==> config.mk <==
export PLATFORM = ihp-sg13g2
export DESIGN_NAME = router_mp
export DESIGN_NICKNAME = d
export VERILOG_FILES = /design/src/rtl/router_mp.sv
export SDC_FILE = /design/constraint.sdc
export NUM_CORES = 1
export LEC_CHECK = 0
export ABC_CLOCK_PERIOD_IN_PS = 3300
export BUFFER_PORTS_ARGS = -buffer_cell sg13g2_buf_4
export CAP_MARGIN = 20
export CORE_MARGIN = 30
export CORE_UTILIZATION = 30
export CTS_CLUSTER_DIAMETER = 200
export DETAILED_ROUTE_END_ITERATION = 8
export PLACE_DENSITY = 0.44
export SLEW_MARGIN = 0
export SYNTH_ARGS = -nofsm -noshare
export SYNTH_HDL_FRONTEND = slang
export SYNTH_SLANG_ARGS = --single-unit
==> constraint.sdc <==
create_clock -name clk -period 3.3 [get_ports clk]
set_clock_uncertainty 0.1 [all_clocks]
set_input_delay 0.825 -clock clk [delete_from_list [all_inputs] [get_ports clk]]
set_output_delay 0.825 -clock clk [all_outputs]
set_load 0.03 [all_outputs]
==> src/rtl/router_mp.sv <==
`default_nettype none
// ============================================================================
// Module   : router_mp
// Purpose  : Store-and-forward packet router. Byte-serial packets
//            (DA, LEN, LEN payload bytes, CSUM) are buffered and checked
//            for length, checksum and destination. Good packets are then
//            forwarded to output lane DA with a valid/ready handshake.
// Ports    : clk        - system clock, rising edge
//            reset      - synchronous, active-high reset
//            dut_inp    - input byte
//            inp_valid  - input byte valid, held high for a whole packet
//            dut_outp   - NUM_PORTS output lanes, lane p = [p*DATA_W +: DATA_W]
//            outp_valid - per-lane byte valid
//            outp_ready - per-lane consumer ready
//            busy       - checking or forwarding; input is not accepted
//            error      - one-cycle error code (0 none, 1 bad DA, 2 bad LEN,
//                         3 checksum, 4 truncation, 5 input while busy)
// Options  : ROUTER_STRIP_HDR_EN - when defined, only the payload bytes are
//            forwarded. Otherwise DA, LEN, payload and CSUM are forwarded.
// Revision : 1.0 - initial release
// ============================================================================
module router_mp #(
    parameter int NUM_PORTS = 4,
    parameter int DATA_W    = 8,
    parameter int MAX_LEN   = 64
) (
    input  logic                        clk,
    input  logic                        reset,
    input  logic [DATA_W-1:0]           dut_inp,
    input  logic                        inp_valid,
    output logic [NUM_PORTS*DATA_W-1:0] dut_outp,
    output logic [NUM_PORTS-1:0]        outp_valid,
    input  logic [NUM_PORTS-1:0]        outp_ready,
    output logic                        busy,
    output logic [3:0]                  error
);

    localparam int c_DEPTH  = MAX_LEN + 3;
    localparam int c_IDX_W  = $clog2(c_DEPTH);
    localparam int c_PORT_W = $clog2(NUM_PORTS);

    localparam logic [DATA_W-1:0] c_MAX_LEN = DATA_W'(MAX_LEN);

    // The buffer holds DA at 0, LEN at 1, payload at 2..LEN+1 and CSUM at
    // LEN+2. The forwarded window is [c_RD_FIRST, LEN + c_RD_TAIL].
`ifdef ROUTER_STRIP_HDR_EN
    localparam logic [c_IDX_W-1:0] c_RD_FIRST = c_IDX_W'(2);
    localparam logic [c_IDX_W-1:0] c_RD_TAIL  = c_IDX_W'(1);
`else
    localparam logic [c_IDX_W-1:0] c_RD_FIRST = c_IDX_W'(0);
    localparam logic [c_IDX_W-1:0] c_RD_TAIL  = c_IDX_W'(2);
`endif

    localparam logic [2:0] c_S_IDLE    = 3'd0;
    localparam logic [2:0] c_S_RX_LEN  = 3'd1;
    localparam logic [2:0] c_S_RX_PAY  = 3'd2;
    localparam logic [2:0] c_S_RX_CSUM = 3'd3;
    localparam logic [2:0] c_S_CHECK   = 3'd4;
    localparam logic [2:0] c_S_FWD     = 3'd5;
    localparam logic [2:0] c_S_DISCARD = 3'd6;

    localparam logic [3:0] c_E_NONE  = 4'd0;
    localparam logic [3:0] c_E_DA    = 4'd1;
    localparam logic [3:0] c_E_LEN   = 4'd2;
    localparam logic [3:0] c_E_CSUM  = 4'd3;
    localparam logic [3:0] c_E_TRUNC = 4'd4;
    localparam logic [3:0] c_E_BUSY  = 4'd5;

    // ------------------------------------------------------------------
    // State
    // ------------------------------------------------------------------
    logic [2:0]         r_state;
    logic [c_IDX_W-1:0] r_wr_idx;
    logic [c_IDX_W-1:0] r_rd_idx;
    logic [DATA_W-1:0]  r_rem;
    logic [DATA_W-1:0]  r_xor;
    logic [DATA_W-1:0]  r_da;
    logic [DATA_W-1:0]  r_len;
    logic [DATA_W-1:0]  r_csum;
    logic               r_skip;
    logic [DATA_W-1:0]  r_buf [0:c_DEPTH-1];

    logic [2:0]         w_state;
    logic [c_IDX_W-1:0] w_wr_idx;
    logic [c_IDX_W-1:0] w_rd_idx;
    logic [DATA_W-1:0]  w_rem;
    logic [DATA_W-1:0]  w_xor;
    logic [DATA_W-1:0]  w_da;
    logic [DATA_W-1:0]  w_len;
    logic [DATA_W-1:0]  w_csum;
    logic               w_skip;
    logic               w_wr_en;
    logic [c_IDX_W-1:0] w_wr_addr;
    logic [3:0]         w_error;

    logic               w_busy;
    logic               w_fwd;
    logic [c_PORT_W-1:0] w_port;
    logic               w_ready_sel;
    logic [DATA_W-1:0]  w_rd_data;
    logic [c_IDX_W-1:0] w_rd_last;
    logic               w_da_bad;

    assign w_busy      = (r_state == c_S_CHECK) || (r_state == c_S_FWD);
    assign w_fwd       = (r_state == c_S_FWD);
    assign w_port      = r_da[c_PORT_W-1:0];
    assign w_ready_sel = outp_ready[w_port];
    assign w_rd_data   = r_buf[r_rd_idx];
    assign w_rd_last   = c_IDX_W'(r_len) + c_RD_TAIL;
    assign w_da_bad    = (32'(r_da) >= 32'(NUM_PORTS));

    // ------------------------------------------------------------------
    // Next-state logic
    // ------------------------------------------------------------------
    always_comb begin
        w_state   = r_state;
        w_wr_idx  = r_wr_idx;
        w_rd_idx  = r_rd_idx;
        w_rem     = r_rem;
        w_xor     = r_xor;
        w_da      = r_da;
        w_len     = r_len;
        w_csum    = r_csum;
        w_wr_en   = 1'b0;
        w_wr_addr = r_wr_idx;
        w_error   = c_E_NONE;

        // An input packet that collides with a busy router is lost in full.
        // Its remaining bytes are ignored until inp_valid drops.
        if (!inp_valid) begin
            w_skip = 1'b0;
        end else if (w_busy) begin
            w_skip = 1'b1;
        end else begin
            w_skip = r_skip;
        end

        case (r_state)
            c_S_IDLE: begin
                w_wr_addr = '0;
                w_wr_idx  = '0;
                if (inp_valid && !r_skip) begin
                    w_da     = dut_inp;
                    w_xor    = dut_inp;
                    w_wr_en  = 1'b1;
                    w_wr_idx = c_IDX_W'(1);
                    w_state  = c_S_RX_LEN;
                end
            end

            c_S_RX_LEN: begin
                if (!inp_valid) begin
                    w_error = c_E_TRUNC;
                    w_state = c_S_IDLE;
                end else if ((dut_inp == '0) || (dut_inp > c_MAX_LEN)) begin
                    w_error = c_E_LEN;
                    w_state = c_S_DISCARD;
                end else begin
                    w_len    = dut_inp;
                    w_rem    = dut_inp;
                    w_xor    = r_xor ^ dut_inp;
                    w_wr_en  = 1'b1;
                    w_wr_idx = r_wr_idx + c_IDX_W'(1);
                    w_state  = c_S_RX_PAY;
                end
            end

            c_S_RX_PAY: begin
                if (!inp_valid) begin
                    w_error = c_E_TRUNC;
                    w_state = c_S_IDLE;
                end else begin
                    w_xor    = r_xor ^ dut_inp;
                    w_wr_en  = 1'b1;
                    w_wr_idx = r_wr_idx + c_IDX_W'(1);
                    w_rem    = r_rem - DATA_W'(1);
                    if (r_rem == DATA_W'(1)) begin
                        w_state = c_S_RX_CSUM;
                    end
                end
            end

            c_S_RX_CSUM: begin
                if (!inp_valid) begin
                    w_error = c_E_TRUNC;
                    w_state = c_S_IDLE;
                end else begin
                    w_csum  = dut_inp;
                    w_wr_en = 1'b1;
                    w_state = c_S_CHECK;
                end
            end

            c_S_CHECK: begin
                // Checksum is judged before the destination; either drop
                // outranks a simultaneous busy violation.
                if (r_xor != r_csum) begin
                    w_error = c_E_CSUM;
                    w_state = c_S_IDLE;
                end else if (w_da_bad) begin
                    w_error = c_E_DA;
                    w_state = c_S_IDLE;
                end else begin
                    w_rd_idx = c_RD_FIRST;
                    w_state  = c_S_FWD;
                    if (inp_valid) begin
                        w_error = c_E_BUSY;
                    end
                end
            end

            c_S_FWD: begin
                if (inp_valid) begin
                    w_error = c_E_BUSY;
                end
                if (w_ready_sel) begin
                    if (r_rd_idx == w_rd_last) begin
                        w_state = c_S_IDLE;
                    end else begin
                        w_rd_idx = r_rd_idx + c_IDX_W'(1);
                    end
                end
            end

            c_S_DISCARD: begin
                if (!inp_valid) begin
                    w_state = c_S_IDLE;
                end
            end

            default: begin
                w_state = c_S_IDLE;
            end
        endcase
    end

    // ------------------------------------------------------------------
    // Registers
    // ------------------------------------------------------------------
    always_ff @(posedge clk) begin
        if (reset) begin
            r_state  <= c_S_IDLE;
            r_wr_idx <= '0;
            r_rd_idx <= '0;
            r_rem    <= '0;
            r_xor    <= '0;
            r_da     <= '0;
            r_len    <= '0;
            r_csum   <= '0;
            r_skip   <= 1'b0;
        end else begin
            r_state  <= w_state;
            r_wr_idx <= w_wr_idx;
            r_rd_idx <= w_rd_idx;
            r_rem    <= w_rem;
            r_xor    <= w_xor;
            r_da     <= w_da;
            r_len    <= w_len;
            r_csum   <= w_csum;
            r_skip   <= w_skip;
        end
    end

    // Packet buffer; contents are meaningless outside the index window,
    // so it carries no reset.
    always_ff @(posedge clk) begin
        if (w_wr_en && !reset) begin
            r_buf[w_wr_addr] <= dut_inp;
        end
    end

    // ------------------------------------------------------------------
    // Outputs
    // ------------------------------------------------------------------
    assign busy  = w_busy;
    assign error = reset ? c_E_NONE : w_error;

    generate
        for (genvar p = 0; p < NUM_PORTS; p++) begin : g_lane
            localparam logic [c_PORT_W-1:0] c_P = c_PORT_W'(p);
            logic w_sel;
            assign w_sel                        = w_fwd && (w_port == c_P);
            assign outp_valid[p]                = w_sel;
            assign dut_outp[p*DATA_W +: DATA_W] = w_sel ? w_rd_data : '0;
        end
    endgenerate

endmodule
`default_nettype wire

* Word level (Yosys, flattened, before mapping)
Memories as Yosys holds them, arrays and structs flattened. A register that Yosys moved wholly into a read port is not among the register bits.
Index checks and enable logic that the tools add are counted.
** Storage, ports and cells
- Flip-flop bits (word level) :: 57
- Memory bits (writable) :: 536
- Bits of input ports :: 15
- Output and inout bits :: 41
- Logic and storage cells :: 124
- Memories kept :: 1
** Memories
- r_buf :: depth 67, bits a word 8, read ports 1, clocked after Yosys merged registers in 1, wr ports 1, RTL line 81 : logic [DATA_W-1:0] r_buf [0:c_DEPTH-1];
** Operators by class
- $add $sub $neg :: 4
- $lt $le $gt $ge :: 3
- Eq/ne operators :: 23
- Muxes and demuxes :: 55
- Bitwise operators :: 3
- Reductions and logical operators :: 26
** Operators by type and width (count)
- $mux 8 :: 11
- $mux 7 :: 10
- $mux 3 :: 16
- $pmux 8 s3 :: 1
- $pmux 3 s7 :: 1
- $pmux 7 s3 :: 1
- $ne 2x2->1 const B :: 8
- $pmux 8 s2 :: 1
- $reduce_and 5->1 :: 3
- $add 7x1->7 const B :: 2
- $pmux 7 s2 :: 1
- $pmux 3 s4 :: 1
- $eq 3x3->1 const B :: 3
- $eq 8x1->1 const B :: 1
- $ge 8x3->1 const B :: 1
- $gt 8x7->1 const B :: 1
- $logic_not 8->1 :: 1
- $mux 1 :: 8
- $ne 8x8->1 :: 1
- $reduce_and 4->1 :: 2
- $sub 8x1->8 const B :: 1
- $xor 8x8->8 :: 1
- $add 7x2->7 const B :: 1
- $eq 7x7->1 :: 1
- other kinds (22) :: 36

* Logic depth before layout (Yosys ltp)
Gate-level depths: netlist (run 1).
- Depth in word-level cells :: 8
- Mapped depth :: 12
- Gate-level depth less buffers :: 8

* Worst setup path before layout (run 1)
Ideal clock, no wire load.
- Path type :: in2out
- From :: input dut_inp[0]
- To :: output error[1]
- Data arrival time :: 1.637 ns
- Required time :: 2.375 ns
- Setup slack :: 0.738 ns
- Cell stages on the path :: 7
- Path buffers :: 2
- Cells stage by stage :: buf_4 nor4_2 nand3_1 nand3_1 buf_1 nand3_1 a21oi_1
** Between the ends
- Cells in the longest elaborated chain, start to end :: 6
- Elaborated cells between the ends (all ways) :: 7
- Those cells by class :: order compare (1); mux (4); reduce/logical (2)
** Ends and longest elaborated chain
- from (decl) :: RTL line 29 : input logic [DATA_W-1:0] dut_inp,
- $gt 8x7->1 / $logic_not 8->1 (equally long branches) :: RTL line 155 : end else if ((dut_inp == '0) || (dut_inp > c_MAX_LEN)) begin
- $logic_or 1x1->1 * :: RTL line 155
- $mux 2 * :: RTL line 155
- $mux 3 * :: RTL line 152 : if (!inp_valid) begin
- $pmux 3 s4 * :: RTL line 138 : case (r_state)
- $mux 4 * :: RTL line 276 : assign error = reset ? c_E_NONE : w_error;
- to (decl) :: RTL line 35 : output logic [3:0] error
Every way passes the cells marked *; elsewhere a longest branch is shown, timed or not.

==> metrics.md, run 1 <==
| Metric | Value |
|---|---|
| Pleak | between 7000 and 8000 nW |
| Critical Path AT | 2260 ps |
| Design Area, Final | approximately 0.063 mm^2 |
| Post-synth cell types | 40 |
| Tap cells | 0 |
| Die Wd | 483 um |
| IO Pins | 56 |
| Max-Cap Viols | 0 |
| WL final | 123 mm |
| Cts bufs inserted | a little over 90 |
| Worst slack, placed | -4.71 ps |
| Core area | 0.177 mm^2 |
| Worst Path Buf+Inv | 3 |
| Drt via density | 6.12 |
| CP max stage cell | a221oi_1 |
| Worst-path cell chain | buf_8, buf_4, mux4_1, nand2_1, and4_1, a21oi_1, a221oi_1, a21oi_2, and2_1, buf_4 |
| Cell Area, Synth | between 0.05 and 0.06 mm^2 |
| Flops & latches, synth | 600 |
| Crit path largest cell delay | 330 ps |
| Cell mode on critical path | buf_4 |
| Initial antenna violation count | 1 |
| Clk sinks | 600 |
| Slew HR | 0.745 |
| Final worst-path setup slack | about 120 ps |
| Detailed Route Iter0 Violations | a little under 800 |
| Tot Pwr | 17.4 mW |
| Root buffer cell | buf_16 |
| Clk buf depth | 3 |
| Placer Congestion | between 0.4 and 0.5 |
| Failing checks | max-fanout violations |
| Fin nets | 3073 |
| Placed Instance Area | 0.0583 mm^2 |
| Ys flop type | dfrbpq_1 |
| Pre-antenna DRT Iters | 4 |
| Sequential share of the synthesized area | 0.546 |
| First-pass GRT wire length | 175 mm |
| Synth area leaders | dfrbpq_1 (55%), mux2_1 (20%), mux4_1 (8.4%) |
| Largest net degree at the start of global routing | 17 |
| Vias in the first global route | between 20000 and 25000 |
| CP Capture Type | output pin |
| Remaining DRCs | 0 |
| Crit path max-delay family | compound AO/OA/AOI/OAI gates |
| Setup-failing EPs final | 0 |
| Layout area overhead | 17.3% |
| Worst r2r path cells | 8 |
| Storage cell area | around 0.03 mm^2 |
| Stages on the worst setup path | 10 |
| Fillcell total | ~11000 |
| Starting density of the core | 0.303 |
| Crit Path Max Fanout | 7 |
| Synth warnings | 1 |
| Congestion Overflow GR | 0 |
| # port buffers | 54 |
| Hold Path Class | reg2reg |
| CTS clk-pin slew, worst paths | 30 ps |
| Post-synth top cells | dfrbpq_1 (600), mux2_1 (589), nor2_1 (163) |
| Top-count cell post-synth | dfrbpq_1 |
| Via Count | 18700 |
| Measured slew at the worst slew-check pin | 639 ps |
| Final hold viol count | 0 |
| Critical path class | reg2out |
| Clock tree from TritonCTS | done |
| Rows | 111 |
| Wire per inst | between 40 and 50 um |
| Gr usage total | 0.0675 |
| Max-fanout violation count | 1 |
| Post-route ant nets | 0 |
| Dpl hpwl | 93.4 mm |
| Area occupied by multi-input gates | about 0.021 mm^2 |
| Setup TNS | 0 ps |
| Avg Synthesized Cell Area | 23.4 um^2 |
| Max Slew Vio Count | 0 |
| Post-route minimum period | 3180 ps |
| Status | finished with violations |
| RSZ-0062 raised after global routing | yes |
| Pwr Density | around 280 mW/mm^2 |
| Cells after Synth | 2297 |
| Hold Path Cell Cnt | 2 |
| Diode count | 0 |
| Die H | 483 um |
| Final period util | 0.965 |
| Max Fclk | 314 MHz |
| Clock latency on the worst-skew pair | 340 ps |
| Share of cells above drive strength 1 | 0.0810 |
| Critical path launch point type | register |
| Die area | 0.234 mm^2 |
| CP required | 2370 ps |
| Synth top area share | 0.546 |
| H-tree level count | 4 |
| Largest area contributor in the netlist | dfrbpq_1 |
| Max VDD drop | 0.00659 V |
[repair_timing]
action,in CTS,in global routing
setup buffers,5,8
hold endpoints to repair,0,0
endpoints found under the setup margin,32,32
pin swaps,5,10
resized for setup,22,33
hold buffers,0,0
[cells in the final DEF, fill, tap and decap left out, types with 18 or more instances in the layout]
master    count
a21oi_1      62
nor2b_1      19
a22oi_1      32
buf_1       221
buf_16       99
mux4_1      119
nor2_1      163
dfrbpq_1    596
inv_1        28
tiehi       600
mux2_1      586
nand2b_1     48
nand3_1      36
nor4_1       18
buf_4        69
buf_2        42
o21ai_1      68
nor3_1       25
nand2_1      94
[layer usage]
layer | part of all wire | vias to the layer above | routed length [um] | global-route usage
Metal2 | 0.49 | 8837 | 60200 | 0.148
Metal4 | 0.011 | 0 | 1350 | 0.000140
Metal3 | 0.50 | 219 | 61900 | 0.123
Metal5 | 0 | - | 0 | 0
Metal1 | - | 9664 | - | -
[path summary, 6_finish.rpt]
path	slack, ps	end	startpoint
max	120	dut_outp[25]	register
min	200	r_da[7]	r_da[7]
max reg2reg	1040	r_buf[57][7]	r_state[0]
min reg2reg	200	r_da[7]	r_da[7]
[worst reg2reg max path, stage delays in order, from the launching register on]
cell and delay, ps:
dfrbpq_1 200, buf_1 160, nor3_1 430, or2_1 230
or3_1 320, buf_1 190, nor2_1 60, buf_1 270
mux2_1 200
[state kept, by name, indices dropped and copies added (netlist names), named ones only]
register,count
r_state,3
r_rem,8
r_len,7
r_buf,536
r_xor,8
r_wr_idx,7
r_rd_idx,7
r_da,8
r_csum,8
r_skip,1
[cell type report]
| type | count | share of cell area |
|---|---|---|
| multi-input cells | 1386 | 0.339 |
| inverters | 29 | 0.00253 |
| repair buffers | 348 | 0.0540 |
| tie cells | 601 | 0.0691 |
| flip-flops and latches | 600 | 0.466 |
| clock buffers | 97 | 0.0697 |
[per-stage QoR]
stage | instances | utilization | hold WS, ps
2_1_floorplan | 2896 | - | 162
3_3_place_gp | 2949 | 0.329 | 191
3_5_place_dp | 2951 | 0.329 | 191
4_1_cts | 3053 | 0.354 | 198
5_1_grt | 3061 | 0.356 | 220
6_report | 3061 | 0.356 | 198
[where the power goes]
group | switching (mW) | internal, mW
clock network | 2.30 | 4.27
logic | 0.502 | 0.270
registers | 0.0590 | 10.0
total | 2.86 | 14.6
[cell families (layout without fill, tap and decap cells)]
| logic type | Yosys count | count (layout) | synth area share |
|---|---|---|---|
| compound gates | 183 | 183 | 0.0336 |
| xor+xnor | 17 | 17 | 0.00459 |
| flops | 600 | 600 | 0.546 |
| other cells | 2 | 601 | 0.000270 |
| buf+inv | 309 | 474 | 0.0564 |
| mux | 708 | 708 | 0.283 |
| simple gates | 478 | 478 | 0.0759 |
No activity file was read; power rests on OpenSTA's default activity.
==> run 2: changes to the inputs <==
CORE_UTILIZATION = 40   (was 30)
CTS_BUF_LIST = sg13g2_buf_4 sg13g2_buf_8   (was unset)
PLACE_DENSITY = 0.56   (was 0.44)
==> run 2 against run 1 <==
Effect of this change: the flow still finishes with violations (max-fanout violations); first-iteration DRC count increased by 1.6%; global-route usage increased by 1.2 points; non-clock buffer count decreased by 16; clock-buffer cell count unchanged; sequential share of layout area increased by 1.7 points; combinational power decreased by 2%; critical path depth increased by 1; fmax increased by 1.2%; largest cell class unchanged; die area decreased by 22%.
==> metrics.md, run 2 (same netlist as run 1, synthesis figures left out) <==
| Metric | Value |
|---|---|
| Wire per inst | 37.1 um |
| Flop2flop setup slack | 990 ps |
| Clock latency on the worst-skew pair | roughly 400 ps |
| Sw frac | 0.162 |
| Design Area, Final | around 0.06 mm^2 |
| Slew HR | 0.776 |
| Clk sinks | 600 |
| Max-Cap Viols | 0 |
| Crit Path Max Fanout | 8 |
| Congestion Overflow GR | 0 |
| Critical path class | reg2out |
| IO Pins | between 50 and 60 |
| Via Count | 18500 |
| CP max stage cell | mux4_1 |
| H-tree level count | 4 |
| Commonest non-fill, non-tap cell in the layout | tiehi |
| Final worst-path setup slack | approximately 150 ps |
| WL final | 113 mm |
| Worst-path cell chain | buf_16, buf_4, buf_2, mux4_1, nor2b_1, a21oi_1, o21ai_1, o21ai_1, and2_2, nor2_1, buf_4 |
| R2R Path Start | r_state[0] |
| Crit path largest cell delay | 260 ps |
| Largest net degree at the start of global routing | 17 |
| Post-route minimum period | 3150 ps |
| P_sw | 2.40 mW |
| Root buffer cell | buf_8 |
| FF-to-FF End | r_buf[42][0] |
| CTS clk-pin slew, worst paths | 30 ps |
| Clk buf depth | 3 |
| Largest Register | r_buf |
| CP Capture Type | output pin |
| Commonest cells after routing, fill and taps aside | tiehi (600), dfrbpq_1 (598), mux2_1 (589), buf_1 (218), nor2_1 (162) |
| Detailed Route Iter0 Violations | just over 800 |
| # port buffers | 54 |
| Worst slack, placed | ~320 ps |
| Worst r2r path cells | 9 |
| Part of the power in combinational logic | 0.051 |
| Internal | around 12 mW |
| Status | finished with violations |
| Remaining DRCs | 0 |
| Storage cell area | 0.0294 mm^2 |
| RSZ-0062 raised after global routing | no |
| Die Wd | approximately 430 um |
| Diode count | 0 |
| Core area | around 0.13 mm^2 |
| Final hold viol count | 0 |
| Starting density of the core | 0.405 |
| Critical Path AT | 2220 ps |
| Post-route ant nets | 0 |
| Tap cells | 0 |
| Rows | between 90 and 100 |
| Critical path launch point type | register |
| Max reg flops | 536 |
| Max-fanout violation count | 1 |
| Pleak | 4820 nW |
| Layout area overhead | 13.1% |
| Drt via density | 6.09 |
| CTS Hold Bufs | 0 |
| Placer Congestion | 0.481 |
| Max Slew Vio Count | 0 |
| Hold Path Class | reg2reg |
| Worst Setup EP | dut_outp[23] |
| Setup-failing EPs final | 0 |
| Sequential power share | 0.678 |
| Max Fclk | between 300 and 400 MHz |
| Fin nets | 3057 |
| Pre-antenna DRT Iters | 4 |
| Failing checks | max-fanout violations |
| Vias in the first global route | 20300 |
| CP required | around 2400 ps |
| Initial antenna violation count | 1 |
| Gr usage total | 0.0799 |
| Pwr Density | 244 mW/mm^2 |
| Tot Pwr | roughly 15 mW |
| Placed Instance Area | a little under 0.06 mm^2 |
| Measured slew at the worst slew-check pin | 562 ps |
| Die area | 0.182 mm^2 |
| Max VDD drop | 0.00444 V |
| Area occupied by multi-input gates | 0.0214 mm^2 |
| Clock tree from TritonCTS | done |
| Dpl hpwl | 87.1 mm |
| Clock power frac | 0.271 |
| Share of cells above drive strength 1 | 0.0775 |
| First-pass GRT wire length | 165 mm |
| Die H | approximately 430 um |
| Fillcell total | 7527 |
| Final period util | 0.954 |
| Cts bufs inserted | 92 |
[run 2: critical path: cells and delay by family, from the launching register on]
family                 cells  cell delay, ps
flip-flops                 1             210
AO/OA/AOI/OAI              3             520
multiplexers               1             260
buffers and inverters      4             480
AND/OR/NAND/NOR            3             370
[run 2: repair_timing]
action | in CTS | in global routing
gates cloned | 0 | 0
resized for setup | 17 | 34
endpoints found under the setup margin | 32 | 34
setup buffers | 2 | 1
pin swaps | 5 | 13
[run 2: stage by stage]
step / hold WS (ps) / TNS, ps / util / cells
after global routing: 220 / 0 / 0.458 / 3045
after global placement: 188 / 0 / 0.439 / 2945
final: 196 / 0 / 0.458 / 3045
after detailed placement: 193 / 0 / 0.439 / 2945
after floorplan: 162 / 0 / - / 2896
after CTS: 203 / -5.18 / 0.456 / 3044
[run 2: worst min-delay path by stage]
stage               slack (ps)     endpoint  cells past startpoint        start
detailed placement         190  r_buf[6][6]                      2  r_buf[6][6]
CTS                        200  r_buf[6][6]                      2  r_buf[6][6]
floorplan                  160  r_buf[6][7]                      2  r_buf[6][7]
global route               220      r_da[2]                      2      r_da[2]
global placement           190  r_buf[6][6]                      2  r_buf[6][6]
finish                     200  r_buf[6][6]                      2  r_buf[6][6]
[run 2: power by group through the flow]
stage	sequential, mW	combinational, mW	clock [mW]
floorplan	10.1	0.550	0
global placement	10.2	0.722	0
detailed placement	10.2	0.733	0
CTS	10.1	0.746	4.07
global route	10.1	0.846	4.33
finish	10.1	0.756	4.02
[run 2: final cells by class]
cell class	count	area share
timing repair buffer	332	0.0531
clock buffer	97	0.0376
multi-input combinational	1386	0.352
tie	601	0.0717
sequential	600	0.483
inverter	29	0.00268
[run 2: metal layers]
layer | track usage | routed length (um)
Metal2 | 0.190 | 59700
Metal3 | 0.134 | 51800
Metal4 | 0.000524 | 1480
Metal5 | 0 | 0
==> run 3: changes to the inputs <==
ABC_CLOCK_PERIOD_IN_PS = 3400   (was 3300)
clock period = 3.4 ns   (was 3.3 ns; I/O delays follow)
==> run 3 against run 2 <==
Effect of this change: the run still ends with max-fanout violations unresolved; largest power group unchanged; clock power down 3%; critical endpoint is now dut_outp[28]; clock-buffer cell count unchanged; non-clock buffer count up 6; sequential power about the same.
==> metrics.md, run 3 (same netlist as run 1, synthesis figures left out) <==
| Metric | Value |
|---|---|
| Non-Filler Instances | ~3100 |
| IO Pins | 56 |
| H-tree level count | 4 |
| Max reg flops | 536 |
| Setup-failing EPs final | 0 |
| Min Hold Slack | 198 ps |
| Placer Congestion | 0.490 |
| Die Wd | 427 um |
| Tot Pwr | 14.4 mW |
| Max VDD drop | between 0.002 and 0.003 V |
| Setup TNS | 0 ps |
| Layout area overhead | 13.1% |
| Starting density of the core | 0.405 |
| Commonest cells after routing, fill and taps aside | tiehi (600), dfrbpq_1 (596), mux2_1 (589), buf_1 (233), nor2_1 (163) |
| Area occupied by multi-input gates | between 0.02 and 0.025 mm^2 |
| Failing checks | max-fanout violations |
| Grt Metal2 use | 0.189 |
| Vias in the first global route | 20300 |
| Status | finished with violations |
| Die area | approximately 0.18 mm^2 |
| Drt via density | between 6 and 7 |
| Detailed Route Iter0 Violations | 848 |
| Sequential power share | 0.678 |
| Crit Path Max Fanout | 5 |
| Congestion Overflow GR | 0 |
| Clock power frac | 0.271 |
| WL final | about 110 mm |
| # port buffers | 54 |
| First-pass GRT wire length | 166 mm |
| Max Fclk | 311 MHz |
| Initial antenna violation count | 0 |
| Tap cells | 0 |
| Sw frac | 0.162 |
| Fillcell total | 7547 |
| Internal | 12.1 mW |
| Clock tree from TritonCTS | done |
| Hold Path Class | reg2reg |
| Metal4 Use GR | 0.00176 |
| Critical Path AT | 2270 ps |
| Core area | ~0.13 mm^2 |
| Flop2flop setup slack | a little over 1000 ps |
| FF-to-FF End | r_buf[54][0] |
| Placed Instance Area | 0.0583 mm^2 |
| Post-Place Cells | about 3000 |
| Slew HR | 0.674 |
| Commonest non-fill, non-tap cell in the layout | tiehi |
| P_sw | 2.33 mW |
| Storage cell area | 0.0294 mm^2 |
| Cts bufs inserted | 92 |
| Remaining DRCs | 0 |
| Post-route minimum period | 3220 ps |
| Measured slew at the worst slew-check pin | 816 ps |
| Final worst-path setup slack | 181 ps |
| Worst Setup EP | dut_outp[28] |
| Fin util | 0.458 |
| Clk buf depth | 3 |
| Pwr Density | between 200 and 250 mW/mm^2 |
| Rows | 96 |
| Clk sinks | 600 |
| Metal3 usage | 0.136 |
| Share of cells above drive strength 1 | 0.0741 |
| CP required | 2450 ps |
| Via Count | 18700 |
| Root buffer cell | buf_8 |
| Critical path class | reg2out |
| Die H | around 430 um |
| Pleak | 4810 nW |
| Gr usage total | 0.0806 |
| Wire per inst | 37.6 um |
| CTS Hold Bufs | 0 |
| Fin nets | 3063 |
| Final hold viol count | 0 |
| Dpl hpwl | 87.8 mm |
| Max-Cap Viols | 0 |
| Busiest grt layer | Metal2 |
| Max-fanout violation count | 1 |
| Worst slack, placed | 349 ps |
| Clock latency on the worst-skew pair | 380 ps |
| CTS clk-pin slew, worst paths | 30 ps |
| Max Slew Vio Count | 0 |
| Diode count | 0 |
| Critical path launch point type | register |
| Largest net degree at the start of global routing | 17 |
| Part of the power in combinational logic | 0.051 |
| R2R Path Start | r_state[0] |
| Design Area, Final | 0.0608 mm^2 |
| Worst r2r path cells | 7 |
| Pre-antenna DRT Iters | 4 |
| Largest Register | r_buf |
| CP Capture Type | output pin |
| Final period util | 0.947 |
| Post-route ant nets | 0 |
run 3: worst min path at each step:
stage | cells past startpoint | slack, ps | end | start
after floorplan | 2 | 160 | r_buf[6][7] | r_buf[6][7]
after global placement | 2 | 180 | r_buf[6][6] | r_buf[6][6]
after detailed placement | 2 | 190 | r_buf[6][6] | r_buf[6][6]
after CTS | 2 | 200 | r_buf[6][6] | r_buf[6][6]
after global routing | 2 | 210 | r_da[7] | r_da[7]
final | 2 | 200 | r_da[7] | r_da[7]
run 3: final cells by class:
cell class	count	share of cell area
clock buffer	97	0.0376
inverter	29	0.00265
multi-input combinational	1386	0.352
sequential	600	0.483
tie	601	0.0717
timing repair buffer	338	0.0526
run 3: power groups by stage:
stage | logic (mW) | registers [mW] | clock network (mW)
final | 0.734 | 9.76 | 3.90
after global routing | 0.817 | 9.76 | 4.22
after CTS | 0.723 | 9.76 | 3.96
after detailed placement | 0.717 | 9.86 | 0
after global placement | 0.708 | 9.85 | 0
after floorplan | 0.533 | 9.83 | 0
run 3: per-layer routing:
layer / vias up / wire (um)
Metal1: 9636 / -
Metal2: 8763 / 59500
Metal3: 252 / 52700
Metal4: 6 / 2280
Metal5: - / 188
run 3: critical path, cell delays in order (launching register included):
cell      delay (ps)
dfrbpq_2         270
buf_8            120
buf_8             70
buf_2            110
mux4_1           180
a22oi_1          190
nand3_1          190
a22oi_1          200
nand3_1          190
o21ai_1          150
nor2_1            90
buf_4            120
run 3: what timing repair did:
item / CTS / global route
setup buffers: 1 / 3
setup endpoints to repair: 23 / 32
resized for setup: 7 / 34
pin swaps: 1 / 11
